===== src/rtl/font_rom_arbiter.sv =====
// Two-port font ROM arbiter: a high-priority renderer port (A) and a
// low-priority debug port (B) share one pipelined ROM. Port B gets a
// forced grant once it has waited MAX_WAIT cycles. Every accepted read
// returns to its owner LATENCY edges later, in acceptance order.
module font_rom_arbiter #(
  parameter int unsigned ADDR_W   = 7,
  parameter int unsigned DATA_W   = 4,
  parameter int unsigned LATENCY  = 2,
  parameter int unsigned MAX_WAIT = 8
) (
  input  logic              clk,
  input  logic              rst_n,
  // port A: video renderer, high priority
  input  logic              a_req,
  input  logic [ADDR_W-1:0] a_addr,
  output logic              a_gnt,
  output logic              a_valid,
  output logic [DATA_W-1:0] a_data,
  // port B: debug/test, low priority
  input  logic              b_req,
  input  logic [ADDR_W-1:0] b_addr,
  output logic              b_gnt,
  output logic              b_valid,
  output logic [DATA_W-1:0] b_data,
  // font ROM side
  output logic [ADDR_W-1:0] rom_addr,
  input  logic [DATA_W-1:0] rom_data,
  // starvation indicator for port B
  output logic              b_starved
);

  localparam int unsigned WAIT_W = 4;
  localparam logic [WAIT_W-1:0] WAIT_MAX = WAIT_W'(MAX_WAIT);

  typedef enum logic {
    PORT_A = 1'b0,
    PORT_B = 1'b1
  } port_e;

  typedef struct packed {
    logic  valid;
    port_e port;
  } tag_t;

  logic [WAIT_W-1:0] wait_q;
  logic [WAIT_W-1:0] wait_d;
  tag_t              tag_q [LATENCY];
  tag_t              tag_in;
  tag_t              tag_out;

  // Grant decision: A wins ties unless B has been starved; nothing granted in reset.
  always_comb begin
    a_gnt = 1'b0;
    b_gnt = 1'b0;
    if (rst_n) begin
      if (b_req && (b_starved || !a_req)) begin
        b_gnt = 1'b1;
      end else if (a_req) begin
        a_gnt = 1'b1;
      end
    end
  end

  // Next B wait count: saturating count of blocked B cycles, cleared otherwise.
  always_comb begin
    wait_d = '0;
    if (b_req && !b_gnt) begin
      wait_d = (wait_q == WAIT_MAX) ? wait_q : wait_q + WAIT_W'(1);
    end
  end

  // Tag describing this cycle's acceptance, and the tag whose data is due now.
  always_comb begin
    tag_in.valid = a_gnt | b_gnt;
    tag_in.port  = b_gnt ? PORT_B : PORT_A;
    tag_out      = tag_q[LATENCY-1];
  end

  // B wait counter and its registered starvation flag.
  always_ff @(posedge clk or negedge rst_n) begin
    if (!rst_n) begin
      wait_q    <= '0;
      b_starved <= 1'b0;
    end else begin
      wait_q    <= wait_d;
      b_starved <= (wait_d == WAIT_MAX);
    end
  end

  // ROM address register: loads the granted address, holds when idle.
  always_ff @(posedge clk or negedge rst_n) begin
    if (!rst_n) begin
      rom_addr <= '0;
    end else if (a_gnt) begin
      rom_addr <= a_addr;
    end else if (b_gnt) begin
      rom_addr <= b_addr;
    end
  end

  // Tag shift register tracking which port owns each in-flight read.
  always_ff @(posedge clk or negedge rst_n) begin
    if (!rst_n) begin
      for (int unsigned i = 0; i < LATENCY; i++) begin
        tag_q[i] <= '0;
      end
    end else begin
      tag_q[0] <= tag_in;
      for (int unsigned i = 1; i < LATENCY; i++) begin
        tag_q[i] <= tag_q[i-1];
      end
    end
  end

  // Return path: route ROM data to the owning port with a one-cycle valid.
  always_ff @(posedge clk or negedge rst_n) begin
    if (!rst_n) begin
      a_valid <= 1'b0;
      b_valid <= 1'b0;
      a_data  <= '0;
      b_data  <= '0;
    end else begin
      a_valid <= tag_out.valid && (tag_out.port == PORT_A);
      b_valid <= tag_out.valid && (tag_out.port == PORT_B);
      if (tag_out.valid && (tag_out.port == PORT_A)) begin
        a_data <= rom_data;
      end
      if (tag_out.valid && (tag_out.port == PORT_B)) begin
        b_data <= rom_data;
      end
    end
  end

endmodule


===== config.mk =====
export PLATFORM = ihp-sg13g2
export DESIGN_NAME = font_rom_arbiter
export DESIGN_NICKNAME = d
export VERILOG_FILES = /design/src/rtl/font_rom_arbiter.sv
export SDC_FILE = /design/constraint.sdc
export NUM_CORES = 1
export LEC_CHECK = 0
export BUFFER_PORTS_ARGS = -buffer_cell sg13g2_buf_4
export CAP_MARGIN = 25
export CELL_PAD_IN_SITES_DETAIL_PLACEMENT = 0
export CELL_PAD_IN_SITES_GLOBAL_PLACEMENT = 1
export CORE_UTILIZATION = 40
export CTS_CLUSTER_SIZE = 5
export DETAILED_ROUTE_END_ITERATION = 16
export GPL_TIMING_DRIVEN = 0
export PLACE_DENSITY_LB_ADDON = 0.2
export SETUP_SLACK_MARGIN = 0.4
export SLEW_MARGIN = 20
export SYNTH_ARGS = -nofsm -noshare
export SYNTH_HDL_FRONTEND = slang
export SYNTH_SLANG_ARGS = --single-unit

===== constraint.sdc =====
create_clock -name clk -period 1 [get_ports clk]
set_input_delay 0.2 -clock clk [delete_from_list [all_inputs] [get_ports clk]]
set_output_delay 0.2 -clock clk [all_outputs]
set_load 0.02 [all_outputs]

Word level (Yosys, flattened, before mapping)
Index checks and enable logic that the tools add are counted.
- register bits: 26
- input bits: 22
- output and inout port bits: 20
- $add $sub $neg: 1
- equality and inequality tests: 2
- multiplexer cells: 10
- bitwise operators: 2
- reduce and logical (&&, ||, !) cells: 8
- operators by type and width (cell ; count):
    $mux 7 ; 2
    $eq 4x4->1 const B ; 2
    $mux 4 ; 2
    $mux 1 ; 6
    $add 4x1->4 const B ; 1
    $logic_and 1x1->1 ; 4
    $logic_not 1->1 ; 2
    $reduce_bool 2->1 ; 1
    $logic_or 1x1->1 ; 1
    $not 1->1 ; 1
    $or 1x1->1 ; 1

Depth between registers and ports, before layout
Gate-level depths: netlist (run 1).
- depth in word-level cells: 9
- mapped depth: 4
- depth with buffers taken out: 3

Worst setup path before layout (run 1)
OpenSTA, ideal clock, no wires.
- path kind: reg-to-output
- from: reg b_starved
- to: out a_gnt
- arrival: 0.563 ns
- data required time: 0.800 ns
- path slack: 0.237 ns
- stages on the path, launching flop included: 3
- buffers on the path: 0
- path through: dfrbpq_1 -> nand2_1 -> and2_1
- cells in the longest elaborated chain, start to end: 4
- RTL lines (element ; line ; RTL):
    start: declaration ; 29 ; output logic b_starved
    start signal: assignment ; 86 ; b_starved <= (wait_d == WAIT_MAX);
    $logic_or 1x1->1 ; 56 ; if (b_req && (b_starved || !a_req)) begin
    $logic_and 1x1->1 ; 56 ;
    $mux 1 ; 56 ;
    $mux 1 ; 55 ; if (rst_n) begin
    end: declaration ; 16 ; output logic a_gnt,
Every way passes these cells.

Worst setup path in the final report (run 1)
- from: reg b_starved
- to: out b_gnt
- cells in the longest elaborated chain, start to end: 4
- RTL lines (element ; line ; RTL):
    $logic_or 1x1->1 ; 56 ;
    $logic_and 1x1->1 ; 56 ;
    $mux 1 ; 56 ;
    $mux 1 ; 55 ;
    end: declaration ; 22 ; output logic b_gnt,
Every way passes these cells.

==> out/qor.yml, run 1 <==
cells_and_area:
  fill_cells: 221
  diodes: 0
  layout.nets: 206
  layout-area-overhead-vs-synth_pct: 65.1
  final_layout_size_suffix_gt1_frac: 0.481
  fin_util: 0.704
  layout_commonest_cell: "sg13g2_buf_4"
  most_frequent_cells_in_the_layout: "sg13g2_buf_4, sg13g2_buf_1, sg13g2_buf_8"
  final_cell_count_no_fill: 185
floorplan:
  die_w_um: 107
  die_footprint_um2: 11500
  effective_utilization_at_floorplan: 0.427
  floorplan.tapcells: 0
  num_io_pins: 42
  floorplan.core_area_um2: 4900
  die-height_um: 107
  fp-row-count: 18
routing:
  first_iter_violations: 53
  detail_route.vias_per_cell: 5.68
  drcViolationCount: 0
  routed_wirelength_um: 4660
  postRouteAntennaNets: 0
  drt-pass1-iter-count: 4
  wire_length_per_cell_um: 25.2
  dr_total_vias: 1051
synthesis:
  synth_seq_area_share: 0.609
  dominant_synthesized_flop_cell: "sg13g2_dfrbpq_1"
  yosys_register_bits: 26
  syn-instance-count: 102
  synth_area_per_cell_um2: 20.5
  post_synth_instance_area_um2: 2090
  synth.yosys.warnings: 1
  yosysUniqueCellTypes: 23
  syn_nets: 124
sta:
  unrepaired_setup_endpoints_after_global_routing: "true"
  max_slew.worst_pin.slew_ns: 0.208
  setup_violations: 0
  final.setup_skew_ns: 0.00414
  fanout_violations: 0
  timing.slew.headroom: 0.917
  report.final.hold_viol_count: 0
  drv_slew: 0
  fmaxAchievable_mhz: 1100
  fin_tns_setup_ns: 0
  layout_min_cycle_time_ns: 0.912
  final_min_period_over_clock_period: 0.912
clock_tree:
  insertion_delay_ns: 0.20
  tritoncts: "built"
  cts.sinks: 26
  cts_max_level: 2
  cts-root-buf: "sg13g2_buf_4"
  cts_made_buffers: 5
  ctsLongestPathBuffers: 2
  clkSlewWorstSetupHoldPaths_ns: 0.05
critical_path:
  worst_path_dominant_cell_family: "simple AND/OR/NAND/NOR gates"
  cp_slowest_stage_delay_ns: 0.20
  critical_path_required_ns: 0.80
  critPathKind: "reg -> out"
  end_kind: "primary output"
  worstPathArrival_ns: 0.71
  crit_chain: "nand2b_1 -> and3_2 -> buf_8"
  path_max_fanout: 3
  cp.buffers_inverters: 1
  critical_path_start_type: "register"
  crit_path_top_delay_cell: "sg13g2_dfrbpq_2"
power:
  internal-power_uw: 2130
  p_comb_frac: 0.218
  vdd.ir_drop.worst_mv: 8.88
  p_seq_frac: 0.618
  powerDensity_nw_per_um2: 759
  p_sw_uw: 486
  clock_power_share: 0.164
  power_leakage_uw: 0.128
  swShare: 0.186
status:
  status: "finished clean"
global_route:
  initial_antenna_violation_count: 0
  global_route_total_overflow: 0
  vias_in_the_first_global_route: 1105
  grt.total_usage: 0.0605
  grt_first_pass_wirelength_um: 7340
  grt_max_degree: 9
placed_design:
  placedCellCount: 149
  dp.final_hpwl_um: 3280
  place_congestion: 0.454
  port_buffers: 41
worst_hold_path:
  hold_path_class: "in -> reg"
job:
  drv.max_cap_violation_count: 0
## routing by layer
layer	up-vias	track usage	part of all wire	wire length (um)
Metal1	549	-	-	-
Metal2	473	0.169	0.59	2760
Metal3	27	0.0840	0.40	1840
Metal4	2	0	0.010	48
Metal5	-	0	0.00043	2
## cells by family after synthesis
kind of cell	Yosys count	synth area share
flip-flops	26	0.609
XOR/XNOR	2	0.0139
buffers and inverters	10	0.0373
multiplexers	8	0.0694
AND/OR/NAND/NOR	45	0.202
AO/OA/AOI/OAI	11	0.0677
## worst paths after layout
kind                                      from                 endpoint  slack (ns)  cells after the start
max in group asynchronous                rst_n    a_data[1]$_DFFE_PN0P_        0.42                      3
min in group asynchronous                rst_n    a_data[0]$_DFFE_PN0P_        0.32                      3
hold reg to reg             tag_q[3]$_DFF_PN0_     tag_out[1]$_DFF_PN0_        0.20                      0
hold / removal                     rom_data[3]    a_data[3]$_DFFE_PN0P_        0.20                      2
setup reg to reg           b_starved$_DFF_PN0_  rom_addr[1]$_DFFE_PN0P_        0.19                      6
setup / recovery           b_starved$_DFF_PN0_                    b_gnt        0.09                      3
## power by group through the flow
| stage | Clock [uW] | Sequential [uW] | Combinational, uW |
|---|---|---|---|
| after floorplan | 0 | 1650 | 110 |
| after global placement | 0 | 1590 | 381 |
| after detailed placement | 0 | 1600 | 388 |
| after CTS | 441 | 1620 | 564 |
| after global routing | 482 | 1630 | 614 |
| final | 429 | 1620 | 572 |
## state kept, by name, indices dropped and copies added (netlist names), 2 cells and up
name,cells
tag_q,2
wait_q,4
tag_out,2
rom_addr,7
b_data,4
a_data,4
## synth_stat cells (2+ instances only)
library cell	n	area, um2
sg13g2_nor4_1	7	76.2
sg13g2_mux2_1	8	145
sg13g2_nand2_1	4	29.0
sg13g2_nor2b_1	7	63.5
sg13g2_dfrbpq_1	26	1270
sg13g2_nand2b_1	9	81.6
sg13g2_a221oi_1	7	102
sg13g2_inv_1	6	32.7
sg13g2_buf_4	2	29.0
sg13g2_nor2_1	2	14.5
sg13g2_a21oi_1	2	18.1
sg13g2_nor3_1	9	81.6
sg13g2_and2_1	3	27.2
## area by class of cell
| cell class | count | area [um2] | area share |
|---|---|---|---|
| Buffer | 4 | 98.0 | 0.0284 |
| Sequential cell | 26 | 1300 | 0.377 |
| Inverter | 6 | 34.5 | 0.00999 |
| Clock inverter | 2 | 10.9 | 0.00315 |
| Clock buffer | 6 | 79.8 | 0.0231 |
| Timing Repair Buffer | 75 | 1140 | 0.330 |
| Multi-Input combinational cell | 66 | 786 | 0.228 |
## timing repair
item                       in CTS  in global routing
gates resized for setup        59                  6
setup buffers                  25                  3
pin swaps                      12                  8
setup endpoints to repair      50                 42
hold buffers                    0                  0
## through the flow
step	area (um2)	power, uW	setup slack (ns)	hold WS (ns)
global route	3450	2720	0.0502	0.184
finish	3450	2620	0.0880	0.197
detailed placement	2750	1990	-0.297	0.185
CTS	3410	2620	0.0991	0.189
global placement	2710	1970	-0.0661	0.184
floorplan	2110	1760	0.306	0.184
Note: power is estimated with default switching activity, not from simulation.
==> inputs of run 2 (changes only) <==
BUFFER_PORTS_ARGS = not set   (was -buffer_cell sg13g2_buf_4)
DONT_BUFFER_PORTS = 1   (was not set)
==> out/qor.yml, run 2 (synthesis gave the netlist of run 1 again) <==
global_route:
  grt.total_usage: 0.0474  # -0.0131
  global_route_total_overflow: 0  # unchanged
  grt_first_pass_wirelength_um: 5730  # -22%
  vias_in_the_first_global_route: 831  # -25%
  grt_max_degree: 30  # +21
  initial_antenna_violation_count: 0  # unchanged
critical_path:
  worstPathArrival_ns: 0.71  # about the same
  path_max_fanout: 4  # +1
  end_kind: "primary output"
  timing.rr.end: "b_starved$_DFF_PN0_"
  critical_path_start_type: "register"
  reg2reg_setup_slack_ns: 0.11  # -0.08 ns
  critical_path_required_ns: 0.80  # about the same
  r2r_start: "b_starved$_DFF_PN0_"
  worst_reg_to_reg_path_cell_count: 6  # unchanged
  critPathKind: "reg -> out"
cells_and_area:
  fin_util: 0.487  # -0.217
  layout.nets: 137  # -33%
  layout-area-overhead-vs-synth_pct: 14.2
  registers.top_by_ff_count: "rom_addr"
  number_of_flip_flops_under_the_largest_register_name: 7  # unchanged
  final_layout_size_suffix_gt1_frac: 0.388  # -0.0932
  layout_commonest_cell: "sg13g2_dfrbpq_2"
  diodes: 0  # unchanged
  most_frequent_cells_in_the_layout: "sg13g2_dfrbpq_2, sg13g2_nand2b_1, sg13g2_dfrbpq_1"
sta:
  timing.slew.headroom: 0.843  # -0.0742
  final_min_period_over_clock_period: 0.913  # about the same
  max_slew.worst_pin.slew_ns: 0.394  # +0.186 ns
  layout_min_cycle_time_ns: 0.913  # +0.000661 ns
  fin_tns_setup_ns: 0  # unchanged
  fanout_violations: 0  # unchanged
  final.setup_skew_ns: 0.00291  # -0.00123 ns
  drv_slew: 0  # unchanged
  fmaxAchievable_mhz: 1100  # about the same
  report.final.hold_viol_count: 0  # unchanged
  setup_violations: 0  # unchanged
  unrepaired_setup_endpoints_after_global_routing: "true"
clock_tree:
  cts-root-buf: "sg13g2_buf_4"
  clkSlewWorstSetupHoldPaths_ns: 0.05  # about the same
  tritoncts: "built"
  cts.sinks: 26  # unchanged
  insertion_delay_ns: 0.19  # about the same
  cts_made_buffers: 5  # unchanged
  cts_max_level: 2  # unchanged
  ctsLongestPathBuffers: 2  # unchanged
routing:
  wl_metal4_um: 37  # -23%
  detail_route.vias_per_cell: 6.66  # +17%
  dr_total_vias: 773  # -26%
  wire_length_per_cell_um: 33.5  # +33%
  drt-pass1-iter-count: 3  # -1
  wirelength_metal2_um: 2290  # -17%
  total_metal3_wirelength_after_detailed_routing_um: 1560  # -15%
  postRouteAntennaNets: 0  # unchanged
  routed_wirelength_um: 3890  # -17%
  drcViolationCount: 0  # unchanged
  first_iter_violations: 31  # -42%
power:
  vdd.ir_drop.worst_mv: 4.80  # -46%
  powerDensity_nw_per_um2: 935  # +23%
  power_leakage_uw: 0.169  # +32%
floorplan:
  die_footprint_um2: 11500  # unchanged
  die_w_um: 107  # unchanged
  fp-row-count: 18  # unchanged
  die-height_um: 107  # unchanged
  effective_utilization_at_floorplan: 0.427  # unchanged
  floorplan.core_area_um2: 4900  # unchanged
  floorplan.tapcells: 0  # unchanged
  num_io_pins: 42  # unchanged
worst_hold_path:
  hold_path_class: "in -> async"
placed_design:
  place_congestion: 0.448  # -1.4%
  dp.final_hpwl_um: 2850  # -13%
  port_buffers: 0  # -100%
job:
  drv.max_cap_violation_count: 0  # unchanged
status:
  status: "finished clean"
run 2: cell count changes in the layout (fill, tap and decap cells not counted):
cell	before	now
sg13g2_buf_8	22	3
sg13g2_nor4_1	6	3
sg13g2_buf_2	5	2
sg13g2_buf_4	30	7
sg13g2_nor4_2	1	4
sg13g2_buf_1	25	4
sg13g2_buf_16	3	0
sg13g2_dfrbpq_1	10	9
sg13g2_dfrbpq_2	16	17
run 2: report_power, final:
| part | switching (uW) | total [uW] | internal [uW] |
|---|---|---|---|
| logic | 59.7 | 144 | 84.2 |
| clock network | 212 | 414 | 202 |
| registers | 113 | 1680 | 1560 |
run 2: per-stage QoR:
stage	area, um2	worst slack, ns	std cells	total power, uW	hold WS (ns)
2_1_floorplan	2110	0.306	102	1760	0.184
3_3_place_gp	2110	0.147	102	1790	0.186
3_5_place_dp	2130	0.0333	104	1800	0.186
4_1_cts	2330	0.0673	115	2250	0.108
5_1_grt	2390	0.0371	116	2310	0.0964
6_report	2390	0.0874	116	2230	0.101
run 2: critical path, stage by stage (launching register included):
cell and delay (ns):
sg13g2_dfrbpq_2 0.24, sg13g2_nand2b_1 0.10, sg13g2_and3_2 0.19
run 2: how the worst max path moves through the flow:
stage / to / from / slack [ns] / depth (start not counted)
final: b_gnt / b_starved$_DFF_PN0_ / 0.09 / 2
after global routing: b_gnt / b_starved$_DFF_PN0_ / 0.04 / 2
after CTS: b_gnt / b_starved$_DFF_PN0_ / 0.07 / 2
after detailed placement: rom_addr[6]$_DFFE_PN0P_ / rst_n / 0.03 / 5
after global placement: rom_addr[1]$_DFFE_PN0P_ / b_req / 0.15 / 3
after floorplan: rom_addr[0]$_DFFE_PN0P_ / b_req / 0.31 / 3
run 2: cell type report:
class | instances | area, um2
Inverter | 6 | 34.5
Timing Repair Buffer | 6 | 63.5
Buffer | 4 | 76.2
Clock inverter | 2 | 10.9
Multi-Input combinational cell | 66 | 818
Sequential cell | 26 | 1300
Clock buffer | 6 | 79.8
Fill cell | 285 | 2510
run 2: metal layers:
layer,track usage,vias up,part of all wire
Metal2,0.131,355,0.59
Metal3,0.0665,4,0.40
Metal5,0,-,0
Metal4,0,0,0.0095
Metal1,-,414,-
run 2: what timing repair did:
action	4_1_cts	5_1_grt
setup endpoints to repair	41	41
hold buffers	0	0
pin swaps	11	4
setup buffers	3	1
resized for setup	24	9
==> inputs of run 3 (changes only) <==
ABC_AREA = 1   (was not set)
==> out/qor.yml, run 3 <==
cells_and_area:
  area_used_by_multi_input_combinational_logic_um2: 699  # -15%
  final_layout_size_suffix_gt1_frac: 0.359  # -0.0288
  layout_commonest_cell: "sg13g2_nand3_1"
  diodes: 0  # unchanged
  registers.top_by_ff_count: "rom_addr"
  final_cell_count_no_fill: 142  # +22%
  fill_cells: 282  # -1.1%
  regArea_um2: 1300  # unchanged
  layout.nets: 163  # +19%
  most_frequent_cells_in_the_layout: "sg13g2_nand3_1, sg13g2_inv_1, sg13g2_dfrbpq_2"
  layout-area-overhead-vs-synth_pct: 18.0
  number_of_flip_flops_under_the_largest_register_name: 7  # unchanged
sta:
  final.hold.worst_slack_ns: 0.0908  # -0.0102 ns
  timing.final.ws_setup_ns: 0.0393  # -0.0480 ns
  unrepaired_setup_endpoints_after_global_routing: "true"
  drv_slew: 0  # unchanged
  max_slew.worst_pin.slew_ns: 0.207  # -0.187 ns
  timing.slew.headroom: 0.918  # +0.0747
  layout_min_cycle_time_ns: 0.961  # +0.0480 ns
  final_min_period_over_clock_period: 0.961  # +0.0480
  final.setup_skew_ns: 0.00466  # +0.00175 ns
  fanout_violations: 0  # unchanged
  report.final.hold_viol_count: 0  # unchanged
  fmaxAchievable_mhz: 1040  # -5.0%
  setup_violations: 0  # unchanged
status:
  status: "finished clean"
synthesis:
  syn_nets: 143  # +15%
  syn-instance-count: 121  # +19%
  yosys_register_bits: 26  # unchanged
  yosysUniqueCellTypes: 16  # -30%
  synthXorXnorAreaFrac: 0.0141  # +0.000171
  synth_seq_area_share: 0.617  # +0.00750
  yosys-mux-area-fraction: 0  # -0.0694
  dominant_combinational_cell_family_by_area_after_synthesis: "simple AND/OR/NAND/NOR gates"
  synth_compound_area_frac: 0.0457  # -0.0220
  synth_top_area_share: 0.617  # +0.00750
  dominant_synthesized_flop_cell: "sg13g2_dfrbpq_1"
  simple_gate_share_of_the_synthesized_area: 0.256  # +0.0535
  synth.yosys.warnings: 1  # unchanged
  synth_top_cells_by_area: "sg13g2_dfrbpq_1, sg13g2_nand3_1, sg13g2_nand2_1"
  yosysMostFrequentCell: "sg13g2_dfrbpq_1"
  synth_area_per_cell_um2: 17.1  # -17%
  synth.top_cells.by_count: "sg13g2_dfrbpq_1, sg13g2_nand3_1, sg13g2_inv_1"
  yosysTopAreaCell: "sg13g2_dfrbpq_1"
  post_synth_instance_area_um2: 2060  # -1.2%
critical_path:
  crit_chain: "inv_2 -> nand2_2 -> nand3_1 -> buf_4 -> buf_16 -> inv_8"
  crit_path_top_delay_cell: "sg13g2_dfrbpq_2"
  worst_path_dominant_cell_family: "buffers and inverters"
  critical_path_required_ns: 0.80  # about the same
  worstPathArrival_ns: 0.76  # +0.05 ns
  critical_path_start_type: "register"
  reg2reg_setup_slack_ns: 0.06  # -0.05 ns
  critPathKind: "reg -> out"
  path_max_fanout: 5  # +1
  end_kind: "primary output"
  cp_slowest_stage_delay_ns: 0.23  # about the same
  cp.buffers_inverters: 4  # +4
clock_tree:
  cts.sinks: 26  # unchanged
  clkSlewWorstSetupHoldPaths_ns: 0.05  # about the same
  cts_hold_buf: 0  # unchanged
  tritoncts: "built"
  cts-root-buf: "sg13g2_buf_4"
  insertion_delay_ns: 0.19  # about the same
  cts_made_buffers: 5  # unchanged
  ctsLongestPathBuffers: 2  # unchanged
  cts_max_level: 2  # unchanged
placed_design:
  port_buffers: 0  # unchanged
  placedCellCount: 125  # +20%
  placement.setup.worst_slack_ns: -0.0359  # -0.0691 ns
  place_congestion: 0.539  # +20%
  dp.final_hpwl_um: 2780  # -2.6%
routing:
  drcViolationCount: 0  # unchanged
  drt-pass1-iter-count: 3  # unchanged
  total_metal3_wirelength_after_detailed_routing_um: 1560  # +0.19%
  wire_length_per_cell_um: 26.5  # -21%
  wl_metal4_um: 12  # -68%
  first_iter_violations: 52  # +68%
  routed_wirelength_um: 3760  # -3.2%
  topRoutingLayerUsed: "Metal4"
  detail_route.vias_per_cell: 5.69  # -15%
  postRouteAntennaNets: 0  # unchanged
  dr_total_vias: 808  # +4.5%
  wirelength_metal2_um: 2180  # -4.5%
power:
  powerDensity_nw_per_um2: 946  # +1.1%
  total_power_uw: 2300  # +3.2%
  vdd.ir_drop.worst_mv: 5.47  # +14%
  power_leakage_uw: 0.165  # -2.1%
worst_hold_path:
  hold_path_class: "in -> reg"
global_route:
  vias_in_the_first_global_route: 912  # +9.7%
  initial_antenna_violation_count: 0  # unchanged
  grt.total_usage: 0.0502  # +0.00283
  grt_first_pass_wirelength_um: 6040  # +5.4%
  grt_max_degree: 29  # -3.3%
  global_route_total_overflow: 0  # unchanged
floorplan:
  fp-row-count: 18  # unchanged
  floorplan.tapcells: 0  # unchanged
  die-height_um: 107  # -0.41%
  die_footprint_um2: 11400  # -0.82%
  num_io_pins: 42  # unchanged
  effective_utilization_at_floorplan: 0.424  # -0.00236
  die_w_um: 107  # -0.41%
  floorplan.core_area_um2: 4870  # -0.67%
job:
  drv.max_cap_violation_count: 0  # unchanged
run 3: logic make-up after synthesis:
logic type,count (synthesis)
xor gates and xnor gates,2
DFF,26
buffers and inverters,22
and+or+nand+nor,61
AOI/OAI and AO/OA,10
run 3: power by group:
part,switching (uW),internal [uW]
clock network,222,202
registers,121,1580
logic,91.4,90.0
run 3: what timing repair did:
action,4_1_cts,5_1_grt
setup endpoints to repair,42,42
gates resized for setup,36,8
pin swaps,9,0
setup buffers,7,2
endpoints found under the hold margin,0,0
run 3: final timing paths:
path	startpoint	to	depth (start not counted)
max reg2reg	b_starved$_DFF_PN0_	b_starved$_DFF_PN0_	10
min reg2reg	tag_q[2]$_DFF_PN0_	tag_out[0]$_DFF_PN0_	0
max	b_starved$_DFF_PN0_	b_gnt	6
min	b_req	wait_q[2]$_DFF_PN0_	2
min in group asynchronous	rst_n	tag_q[3]$_DFF_PN0_	0
max in group asynchronous	rst_n	b_data[0]$_DFFE_PN0P_	0
run 3: routing by layer:
metal | GRT usage | up-vias
Metal1 | - | 448
Metal3 | 0.0720 | 4
Metal4 | 0 | 0
Metal5 | 0 | -
Metal2 | 0.137 | 356
run 3: layout make-up:
cell class,instances,area share
flip-flops and latches,26,0.535
multi-input cells,73,0.287
repair buffers,13,0.0752
inverters,20,0.0558
clock buffers,6,0.0328
plain buffers,2,0.00968
clock inverters,2,0.00447
run 3: per-stage QoR:
step / area, um2 / util / TNS, ns
3_3_place_gp: 2070 / 0.426 / 0
2_1_floorplan: 2070 / - / 0
6_report: 2440 / 0.501 / 0
4_1_cts: 2390 / 0.491 / 0
5_1_grt: 2440 / 0.501 / -0.0720
3_5_place_dp: 2100 / 0.432 / -0.198
